**src/rtl/ras_call_return_detect_pkg.sv**
```systemverilog
// rtl/ras_call_return_detect_pkg.sv - RISC-V opcode constants, link-register test and RAS op type
package ras_call_return_detect_pkg;

  // RV32 major opcodes that matter to return-address prediction
  localparam logic [6:0] OPC_JAL    = 7'b1101111;
  localparam logic [6:0] OPC_JALR   = 7'b1100111;
  localparam logic [6:0] OPC_BRANCH = 7'b1100011;

  // Per-instruction RAS action: push a return address, pop one, and whether
  // the instruction is a speculative branch that needs a RAS checkpoint.
  typedef struct packed {
    logic push;
    logic pop;
    logic spec;
  } ras_op_t;

  // x1 (ra) and x5 (t0) are the architectural link registers
  function automatic logic is_link(input logic [4:0] r);
    return (r == 5'd1) || (r == 5'd5);
  endfunction

endpackage

```
**src/rtl/ras_call_return_detect_classify.sv**
```systemverilog
// rtl/ras_call_return_detect_classify.sv - combinational call/return/coroutine classifier
module ras_instr_classify
  import ras_call_return_detect_pkg::*;
(
  input  logic [31:0] instr_i,
  output ras_op_t     op_o
);

  logic [6:0] opcode;
  logic [4:0] rd;
  logic [4:0] rs1;
  logic       rd_link;
  logic       rs1_link;
  logic       unused_instr_bits;

  assign opcode   = instr_i[6:0];
  assign rd       = instr_i[11:7];
  assign rs1      = instr_i[19:15];
  assign rd_link  = is_link(rd);
  assign rs1_link = is_link(rs1);

  // Immediate and funct3 fields play no part in the hint table
  assign unused_instr_bits = ^{instr_i[31:20], instr_i[14:12]};

  // Hint-table decode: a JALR popping and pushing the same link register is a
  // plain call (push only); different link registers form a coroutine swap.
  always_comb begin
    op_o = '0;
    unique case (opcode)
      OPC_JAL: begin
        op_o.push = rd_link;
      end
      OPC_JALR: begin
        op_o.spec = 1'b1;
        op_o.push = rd_link;
        op_o.pop  = rs1_link & (~rd_link | (rd != rs1));
      end
      OPC_BRANCH: begin
        op_o.spec = 1'b1;
      end
      default: begin
        op_o = '0;
      end
    endcase
  end

endmodule

```
**src/rtl/ras_call_return_detect.sv**
```systemverilog
// rtl/ras_call_return_detect.sv - RAS strobe register stage, checkpoint tracking and fetch back-pressure
module ras_call_return_detect
  import ras_call_return_detect_pkg::*;
#(
  parameter int MAX_IDS = 8
) (
  input  logic        clk,
  input  logic        rst,
  input  logic        fetch_valid,
  output logic        fetch_ready,
  input  logic [31:0] fetch_pc,
  input  logic [31:0] fetch_instr,
  input  logic        fetch_flush,
  input  logic        early_branch_flush,
  input  logic        branch_retire_in,
  output logic        ras_push,
  output logic        ras_pop,
  output logic [31:0] ras_new_addr,
  output logic        ras_branch_fetched,
  output logic        ras_branch_retired
);

  localparam int CW = $clog2(MAX_IDS + 1);

  ras_op_t       op;
  logic          flush;
  logic          accept;
  logic          spec_accept;
  logic          retire_ok;

  logic [CW-1:0] count_q, count_d;
  logic          push_q, push_d;
  logic          pop_q, pop_d;
  logic          fetched_q, fetched_d;
  logic          retired_q, retired_d;
  logic [31:0]   addr_q, addr_d;

  ras_instr_classify u_classify (
    .instr_i (fetch_instr),
    .op_o    (op)
  );

  assign flush       = fetch_flush | early_branch_flush;
  assign fetch_ready = (count_q < CW'(MAX_IDS)) & ~fetch_flush;
  assign accept      = fetch_valid & fetch_ready;
  assign spec_accept = accept & op.spec;
  assign retire_ok   = branch_retire_in & (count_q != '0);

  // Outstanding checkpoints: a flush discards all of them and any same-cycle events
  always_comb begin
    count_d = count_q;
    if (flush) begin
      count_d = '0;
    end else if (spec_accept && !retire_ok) begin
      count_d = count_q + CW'(1);
    end else if (retire_ok && !spec_accept) begin
      count_d = count_q - CW'(1);
    end
  end

  // Next-state strobes; the return address only moves when a push is issued
  always_comb begin
    push_d    = accept & op.push & ~flush;
    pop_d     = accept & op.pop  & ~flush;
    fetched_d = spec_accept & ~flush;
    retired_d = retire_ok & ~flush;
    addr_d    = addr_q;
    if (push_d) begin
      addr_d = fetch_pc + 32'd4;
    end
  end

  // Single registered stage toward the RAS
  always_ff @(posedge clk or posedge rst) begin
    if (rst) begin
      count_q   <= '0;
      push_q    <= 1'b0;
      pop_q     <= 1'b0;
      fetched_q <= 1'b0;
      retired_q <= 1'b0;
      addr_q    <= '0;
    end else begin
      count_q   <= count_d;
      push_q    <= push_d;
      pop_q     <= pop_d;
      fetched_q <= fetched_d;
      retired_q <= retired_d;
      addr_q    <= addr_d;
    end
  end

  // A flush arriving one cycle after the accept kills that accept's strobes
  assign ras_push           = push_q    & ~flush;
  assign ras_pop            = pop_q     & ~flush;
  assign ras_branch_fetched = fetched_q & ~flush;
  assign ras_branch_retired = retired_q;
  assign ras_new_addr       = addr_q;

endmodule

```
**config.mk**
```make
export PLATFORM = asap7
export DESIGN_NAME = ras_call_return_detect
export DESIGN_NICKNAME = d
export VERILOG_FILES = /design/src/rtl/ras_call_return_detect_pkg.sv /design/src/rtl/ras_call_return_detect_classify.sv /design/src/rtl/ras_call_return_detect.sv
export SDC_FILE = /design/constraint.sdc
export NUM_CORES = 1
export LEC_CHECK = 0
export ABC_AREA = 1
export BUFFER_PORTS_ARGS = -buffer_cell BUFx3_ASAP7_75t_R
export CAP_MARGIN = 10
export CORE_UTILIZATION = 31
export CORNER = TC
export DETAILED_ROUTE_END_ITERATION = 8
export PLACE_DENSITY_LB_ADDON = 0.12
export SLEW_MARGIN = 20
export SYNTH_ARGS = -nofsm -noshare
export SYNTH_HDL_FRONTEND = slang
export SYNTH_SLANG_ARGS = --single-unit
```
**constraint.sdc**
```tcl
# times in ps, capacitances in fF
create_clock -name clk -period 320 [get_ports clk]
set_input_delay 64 -clock clk [delete_from_list [all_inputs] [get_ports clk]]
set_output_delay 64 -clock clk [all_outputs]
set_load 1 [all_outputs]
```
After elaboration in Yosys (flattened, before gate mapping). Index checks and enable logic that the tools add are counted.

Bits in registers: 40. Input port bits: 70. Logic and storage cells: 53.

$add $sub $neg: 3. Order comparisons: 1. Equality and inequality tests: 8. Muxes and demuxes: 6. Bitwise gates (word level): 19. Reduce and logical (&&, ||, !) cells: 10.

Operators by type and width (count): 32-bit by 3-bit adder with 32-bit output, second input constant (1); 7-bit == test, second input constant (3); 1-bit AND (14); 4-bit two-way mux (3); 5-bit by 1-bit == test with 1-bit output, second input constant (2); 5-bit by 3-bit == test with 1-bit output, second input constant (2); 5-bit != test (1); 4-bit by 1-bit adder with 4-bit output, second input constant (1); 4-bit < comparator, second input constant (1); 4-bit nonzero test (1); 2-bit OR reduction (2); 4-bit by 1-bit subtractor with 4-bit output, second input constant (1); 1-bit two-way mux (3); 1-bit inverter (3); 3-bit nonzero test (1); 1-bit logical AND (2); 1-bit logical NOT (2); 1-bit logical OR (2); 1-bit OR (2).

Longest topological paths before layout. Gate-level depths: netlist of run 1.

Depth in word-level cells: 9. Mapped depth: 12. Depth with buffers taken out: 12.

Hierarchy. Synthesis of run 1 repeated with hierarchy kept, for this count alone.

Cell total of the unflattened synthesis: 310. Area total of the unflattened synthesis: 41.699 µm².

Modules (own cells, without submodules): ras_call_return_detect (times used 1, cells an instance 290, area an instance 39.249 µm²); ras_instr_classify (times used 1, cells an instance 20, area an instance 2.449 µm²).

Worst setup path after synthesis of run 1. OpenSTA, ideal clock, no wires.

Path type: register to register. From: register count_q[0]. To: register count_q[2]. Data arrival time: 311.7 ps. Data required time: 291.4 ps. Setup slack: -20.3 ps. Stages on the path, launching flop included: 12. Period minus slack after synthesis: 340.3 ps. Cells stage by stage: DFFASRHQNx1 > INVx1 > OR3x1 > OA21x2 > INVx1 > NAND2x2 > INVx2 > FAx1 > XOR2x2 > AND3x1 > OAI21x1 > OAI21x1.

Cells in the longest elaborated chain, start to end: 7. Elaborated cells on any way between the ends: 16.

Ends and longest elaborated chain: from (decl) (RTL line ras_call_return_detect.sv:31) `logic [CW-1:0] count_q, count_d;`; from (signal assigned) (RTL line ras_call_return_detect.sv:83) `count_q <= count_d;`; 4-bit < comparator (RTL line ras_call_return_detect.sv:44) `assign fetch_ready = (count_q < CW'(MAX_IDS)) & ~fetch_flush;`; 1-bit AND (RTL line ras_call_return_detect.sv:44); 1-bit AND (RTL line ras_call_return_detect.sv:45) `assign accept = fetch_valid & fetch_ready;`; 1-bit AND (RTL line ras_call_return_detect.sv:46) `assign spec_accept = accept & op.spec;`; 1-bit logical AND or 1-bit logical NOT (tied branches) (RTL line ras_call_return_detect.sv:54, ras_call_return_detect.sv:56); 4-bit two-way mux or 1-bit logical AND (tied branches) (RTL line ras_call_return_detect.sv:54, ras_call_return_detect.sv:56); 4-bit two-way mux or 3-bit nonzero test (tied branches).

Several ways; a longest one is shown, not always the timed one. The select of a mux whose other input is x is not followed. A chain may end at the register's enable or synchronous reset.

Final worst setup path of run 1.
From: register count_q[3]. To: register addr_q[13], in the netlist ras_new_addr[13].

Cells in the longest elaborated chain, start to end: 5.

Ends and longest elaborated chain: 4-bit < comparator (RTL line ras_call_return_detect.sv:44); 1-bit AND (RTL line ras_call_return_detect.sv:44); 1-bit AND (RTL line ras_call_return_detect.sv:45); 1-bit AND (2 in a row) (RTL line ras_call_return_detect.sv:63) `push_d = accept & op.push & ~flush;`; to (signal assigned) (RTL line ras_call_return_detect.sv:88) `addr_q <= addr_d;`; to (decl) (RTL line ras_call_return_detect.sv:36) `logic [31:0] addr_q, addr_d;`.

Every way passes these cells.

==> impl_metrics.json, run 1 <==
{
  "cap_violations": 0,
  "setup_violations": 0,
  "rows": 42,
  "yosysUniqueCellTypes": 32,
  "wl_um": 874,
  "finalWeightedCongestion": 0.505,
  "wl_m2_um": 332,
  "cp-startpoint": "count_q[3]$_DFFE_PP0P_",
  "grt_overflow_total": 0,
  "cts_root_buf": "BUFx4",
  "grt_pass1_wl_um": 1430,
  "clock_latency_ps": 59,
  "grt_max_degree": 41,
  "post_drt_wl_per_cell_um": 1.57,
  "hold_depth": 2,
  "slew_viol_final": 0,
  "path_clk_slew_ps": 27,
  "drive_above_1_share_pct": 38.2,
  "cp_max_fo": 13,
  "synth-async-reset-ratio_pct": 100,
  "wl_m4_um": 67,
  "clk_path_buf_depth": 2,
  "peakVddDrop_mv": 2.19,
  "path_cells": "INVx2 > NOR2x2 > AND4x2 > BUFx3 > INVx2 > NOR2x2 > BUFx6f > OA21x2 > OA21x2 > AO21x1",
  "htree_levels": 2,
  "crit_arrival_ps": 349,
  "cts_made_buffers": 5,
  "grt_util_m3_pct": 12.4,
  "final_cell_mix": "BUFx3, INVx1, DFFASRHQNx1, TIEHIx1, NOR2x1",
  "fmax_ghz": 3.24,
  "cpPeakStageDelay_ps": 65,
  "num_vias": 3086,
  "initial_core_util_pct": 31.4,
  "grt-busiest-layer": "M2",
  "grt_usage_pct": 6.19,
  "crit_slowest_cell": "DFFASRHQNx1",
  "reg2reg_depth": 10,
  "reg2reg_setup_slack_ps": 11,
  "ios": 107,
  "grtUsagem2_pct": 12.5,
  "cp-endpoint": "ras_new_addr[13]$_DFFE_PP0P_",
  "whs_ps": 20.9,
  "fin_crit_ps": 309,
  "start_kind": "flip-flop",
  "vias_per_cell": 5.56,
  "synth_area_um2": 40.6,
  "crit_type": "reg -> reg",
  "fp.dieH_um": 13.4,
  "core_region_area_um2": 129,
  "routed-wl-m3_um": 422,
  "chipWidth_um": 13.4,
  "dieArea_um2": 181,
  "final_cells": 555,
  "reg2reg_to": "ras_new_addr[13]$_DFFE_PP0P_",
  "dp.cells": 547,
  "fin_tns_setup_ps": 0,
  "synth-seq-cells": 40,
  "hp-class": "in -> reg",
  "rsz0062_at_grt": "false",
  "worstPathRequired_ps": 361,
  "outcome": "complete, no violations",
  "port_buffers": 91,
  "p_leak_uw": 0.0472,
  "p_per_area_nw_per_um2": 4930,
  "synthFlopType": "DFFASRHQNx1",
  "drt-initial-drc-count": 43,
  "tritoncts": "done",
  "ys_seq_area_share_pct": 37.3,
  "synth_area_per_cell_um2": 0.127,
  "slew_headroom_pct": 41.7,
  "num_antenna_cells": 0,
  "grt_pass1_vias": 3143,
  "cts_setup_buffers": 0,
  "hold_viol": 0,
  "place_hpwl_um": 704,
  "nets": 541,
  "ant_nets": 0,
  "areaGrowthSynthToFinish_pct": 35.0,
  "timing.final.crit_share_pct": 96.4,
  "worstReg2RegStart": "count_q[3]$_DFFE_PP0P_",
  "worstMarginPinSlew_ps": 187,
  "dr.pass1.iters": 3,
  "drc": 0,
  "grtUsagem4_pct": 2.86,
  "fin_skew_ps": 3.74,
  "yosys_warnings": 1,
  "syn_inst": 321,
  "clock_sinks": 40,
  "final_common_cell": "BUFx3",
  "cp-end-kind": "flip-flop"
}
logic make-up (layout without fill, tap and decap cells):
family	after synthesis	after routing	share of synthesized area (%)
simple gates	127	127	32.4
xor+xnor	6	6	2.37
compound gates	62	62	17.2
buf+inv	84	195	10.1
flops	40	40	37.3
other cells	1	40	0.108
fa+ha+maj	1	1	0.503
worst min path at each step:
stage / startpoint / to
finish: fetch_pc[0] / ras_new_addr[0]$_DFFE_PP0P_
global route: fetch_pc[0] / ras_new_addr[0]$_DFFE_PP0P_
CTS: fetch_pc[0] / ras_new_addr[0]$_DFFE_PP0P_
detailed placement: ras_new_addr[20]$_DFFE_PP0P_ / ras_new_addr[20]$_DFFE_PP0P_
global placement: ras_new_addr[21]$_DFFE_PP0P_ / ras_new_addr[21]$_DFFE_PP0P_
floorplan: ras_new_addr[20]$_DFFE_PP0P_ / ras_new_addr[20]$_DFFE_PP0P_
state kept, by name, summed over array words and instances (netlist names):
register and count:
ras_new_addr 32, count_q 4, pop_q 1, fetched_q 1, ras_branch_retired 1, push_q 1
routing by layer:
layer	vias up	share of wire [%]
M7	-	0
M6	0	0
M5	0	5.9
M4	60	7.7
M3	139	48
M2	1635	38
M1	1252	-
power breakdown:
group          internal [uW]  total (uW)  switching (uW)  leakage (uW)
clock network           50.4         103            52.1       0.00115
registers               98.9         100            1.17       0.00653
logic                   31.7        67.6            35.9        0.0395
total                    181         270            89.2        0.0472
cell usage after synthesis, drive strengths merged, types with 3 or more instances:
cell type   n  share of area (%)
NAND2      33                7.8
AO21       16                3.4
NOR3        6                3.0
OR3         8                1.7
BUF         6                1.4
OA21       12                3.0
XNOR2       3                1.2
AOI21       6                1.7
XOR2        3                1.2
OAI22       4                1.4
AND3       16                3.4
OAI21      18                5.2
NOR2       33                7.7
NAND3       8                3.5
AO22        4                1.4
AND2       19                4.1
DFFASRHQN  40                 37
INV        78                8.7
worst max-delay path: cells and delay by family, from the launching register on:
kind                   cells  cell delay (ps)
AO/OA/AOI/OAI              3               62
buffers and inverters      4               81
AND/OR/NAND/NOR            3               79
flip-flops                 1               65
final cells by class:
type	instances	area [um2]
flip-flops and latches	40	15.2
repair buffers	109	9.65
clock buffers	7	0.860
well taps	84	2.45
tie cells	40	1.75
multi-input cells	196	21.3
clock inverters	1	0.0729
fillers	740	74.4
inverters	78	3.59
stage by stage:
stage               utilization [%]  cell area (um2)  total power [uW]  setup WS [ps]
global route                   42.4             54.8               282          0.737
global placement               41.7             53.9               171           5.65
finish                         42.4             54.8               270           11.4
CTS                            42.4             54.8               275           8.75
detailed placement             41.7             53.9               171           4.98
floorplan                         -             42.4               143          -13.4
repair_timing:
action | CTS | global route
resized for setup | 0 | 1
setup endpoints to repair | 0 | 1
hold buffers | 0 | 0
(Power assumes the default switching activity.)
==> run 2, diff against run 1 <==
--- a/config.mk
+++ b/config.mk
@@ -8,11 +8,14 @@
 export ABC_AREA = 1
 export BUFFER_PORTS_ARGS = -buffer_cell BUFx3_ASAP7_75t_R
 export CAP_MARGIN = 10
+export CORE_MARGIN = 1
 export CORE_UTILIZATION = 31
 export CORNER = TC
 export DETAILED_ROUTE_END_ITERATION = 8
-export PLACE_DENSITY_LB_ADDON = 0.12
+export PLACE_DENSITY = 0.59
 export SLEW_MARGIN = 20
 export SYNTH_ARGS = -nofsm -noshare
 export SYNTH_HDL_FRONTEND = slang
+export SYNTH_HIERARCHICAL = 1
+export SYNTH_MINIMUM_KEEP_SIZE = 0
 export SYNTH_SLANG_ARGS = --single-unit
==> run 2 against run 1 <==
  * Clock power is 16% lower
  * Combinational power is 2% higher
  * Synthesized area is 2.7% higher
  * Synthesized cell count is 3.4% lower
  * Power is 2.4% lower
  * Clock skew is 1.1 ps lower
  * Cell area is 0.85% lower
  * Maximum frequency is 2.9% higher
  * Non-clock buffer count is 15 lower
  * Final cell count is 4.7% lower
  * Critical path type unchanged
  * Critical endpoint is now ras_new_addr[5]$_DFFE_PP0P_
  * Highest routed layer unchanged
==> impl_metrics.json, run 2 <==
{
  "grt_max_degree": 41,
  "cts_root_buf": "BUFx4",
  "ys_seq_area_share_pct": 36.4,
  "nets": 514,
  "ant_nets": 0,
  "place_hpwl_um": 671,
  "p_per_area_nw_per_um2": 4850,
  "drc": 0,
  "cp-endpoint": "ras_new_addr[5]$_DFFE_PP0P_",
  "outcome": "complete, no violations",
  "syn_inst": 310,
  "timing.final.crit_share_pct": 93.7,
  "finalWeightedCongestion": 0.577,
  "num_vias": 2950,
  "initial_core_util_pct": 31.8,
  "clock_latency_ps": 57,
  "crit_type": "reg -> reg",
  "hold_viol": 0,
  "reg2reg_setup_slack_ps": 20,
  "largest_reg_flops": 32,
  "final_common_cell": "BUFx3",
  "synthFlopType": "DFFASRHQNx1",
  "grt_pass1_vias": 2967,
  "dr.pass1.iters": 4,
  "synth-seq-cells": 40,
  "chipWidth_um": 13.6,
  "synth-async-reset-ratio_pct": 100,
  "post_drt_wl_per_cell_um": 1.57,
  "drt-initial-drc-count": 23,
  "synth_area_per_cell_um2": 0.135,
  "peakVddDrop_mv": 1.74,
  "rsz0062_at_grt": "false",
  "cp-end-kind": "flip-flop",
  "clock_sinks": 40,
  "worstPathRequired_ps": 373,
  "holdCritStartpoint": "fetch_pc[1]",
  "tritoncts": "done",
  "cts_setup_buffers": 0,
  "synth_area_um2": 41.7,
  "p_leak_uw": 0.0462,
  "worstReg2RegStart": "count_q[3]$_DFFE_PP0P_",
  "num_antenna_cells": 0,
  "yosysTopAreaCellShare_pct": 36.4,
  "crit_arrival_ps": 353,
  "reg2reg_to": "ras_new_addr[5]$_DFFE_PP0P_",
  "fin_crit_ps": 300,
  "cts_made_buffers": 5,
  "port_buffers": 91,
  "grt_overflow_total": 0,
  "fmax_ghz": 3.34,
  "synth_top_area_cell": "DFFASRHQNx1",
  "synth.most_common_cell": "INVx1",
  "reg2reg_depth": 8,
  "cts_resized": 0,
  "ys_top_cells_by_area": "DFFASRHQNx1, NOR2x1, INVx1",
  "fin_tns_setup_ps": 0,
  "hold_buffers": 0,
  "ios": 107,
  "grt_pass1_wl_um": 1380,
  "drive_above_1_share_pct": 38.2,
  "wl_m2_um": 329,
  "vias_per_cell": 5.58,
  "slew_viol_final": 0,
  "setup_violations": 0,
  "preCtsSetupSlack_ps": 21.4,
  "slew_headroom_pct": 43.4,
  "wl_um": 832,
  "wl_m4_um": 80,
  "cp-startpoint": "count_q[3]$_DFFE_PP0P_",
  "rows": 42,
  "clk_path_buf_depth": 2,
  "final_cell_mix": "BUFx3, INVx1, DFFASRHQNx1, TIEHIx1, NOR2x1",
  "fp.dieH_um": 13.6,
  "worst_slack_ps": 20.2,
  "cap_violations": 0,
  "worstMarginPinSlew_ps": 181,
  "dieArea_um2": 185,
  "post-route-util_pct": 41.5,
  "fin_skew_ps": 2.63,
  "core_region_area_um2": 131,
  "areaGrowthSynthToFinish_pct": 30.4,
  "yosys_warnings": 33,
  "synth_common_cells": "INVx1, DFFASRHQNx1, NOR2x1, NAND2x1, AO21x1",
  "path_clk_slew_ps": 26,
  "htree_levels": 2,
  "start_kind": "flip-flop",
  "yosysUniqueCellTypes": 41,
  "routed-wl-m3_um": 366,
  "hp-class": "in -> reg",
  "grt_usage_pct": 5.83,
  "cp_max_fo": 38
}
[run 2: changes by cell type after synthesis, moves of 5 or more]
cell    previous run  this run
AND2x2            19        14
AND3x1            16        10
AO21x1            16        24
INVx1             71        52
NOR2x1            29        34
OA21x2            12         3
XOR2x1             0         8
[run 2: layout make-up]
type / instances / area [um2]
tie cells: 40 / 1.75
repair buffers: 94 / 8.34
multi-input cells: 203 / 23.1
flip-flops and latches: 40 / 15.2
inverters: 60 / 2.81
well taps: 84 / 2.45
clock buffers: 5 / 0.510
clock inverters: 3 / 0.219
fillers: 742 / 76.7
[run 2: kinds of logic after synthesis]
| logic type | Yosys count | share of synthesized area [%] |
|---|---|---|
| AOI/OAI and AO/OA | 57 | 14.4 |
| xor gates and xnor gates | 17 | 6.85 |
| adders and majority gates | 1 | 0.315 |
| buffers and inverters | 66 | 8.08 |
| DFF | 40 | 36.4 |
| other | 1 | 0.105 |
| and+or+nand+nor | 128 | 33.8 |
[run 2: through the flow]
step | hold slack (ps) | cells | power, uW | area (um2)
after floorplan | 54.7 | 349 | 154 | 43.4
after global placement | 56.8 | 521 | 181 | 53.6
after detailed placement | 56.5 | 521 | 181 | 53.6
after CTS | 20.9 | 529 | 267 | 54.4
after global routing | 19.1 | 529 | 275 | 54.4
final | 22.5 | 529 | 264 | 54.4
[run 2: layer usage]
layer  vias to the layer above  part of all wire (%)  track usage, %
M1                        1178                     -               -
M2                        1567                    40            12.7
M3                         153                    44            10.8
M4                          52                   9.6            2.37
M5                           0                   6.9            2.87
M6                           0                     0               0
M7                           -                     0               0
[run 2: power breakdown]
group	leakage, uW	internal, uW	switching (uW)
sequential	0.00695	107	2.26
clock	0.000827	32.3	54.0
combinational	0.0384	31.8	36.8
total	0.0462	171	93.1
[run 2: worst min-delay path by stage]
stage / end / slack (ps) / cells past startpoint
floorplan: ras_new_addr[20]$_DFFE_PP0P_ / 55 / 1
global placement: ras_new_addr[20]$_DFFE_PP0P_ / 57 / 1
detailed placement: ras_new_addr[12]$_DFFE_PP0P_ / 57 / 1
CTS: ras_new_addr[1]$_DFFE_PP0P_ / 21 / 2
global route: ras_new_addr[1]$_DFFE_PP0P_ / 19 / 2
finish: ras_new_addr[1]$_DFFE_PP0P_ / 22 / 2
[run 2: critical path, cell delays in order (launching register included)]
cell         delay (ps)
DFFASRHQNx1          82
INVx4                17
NOR2x2               15
AND2x4               21
INVx2                 9
NOR2x2               12
BUFx10               31
OA211x2              62
AO21x1               23
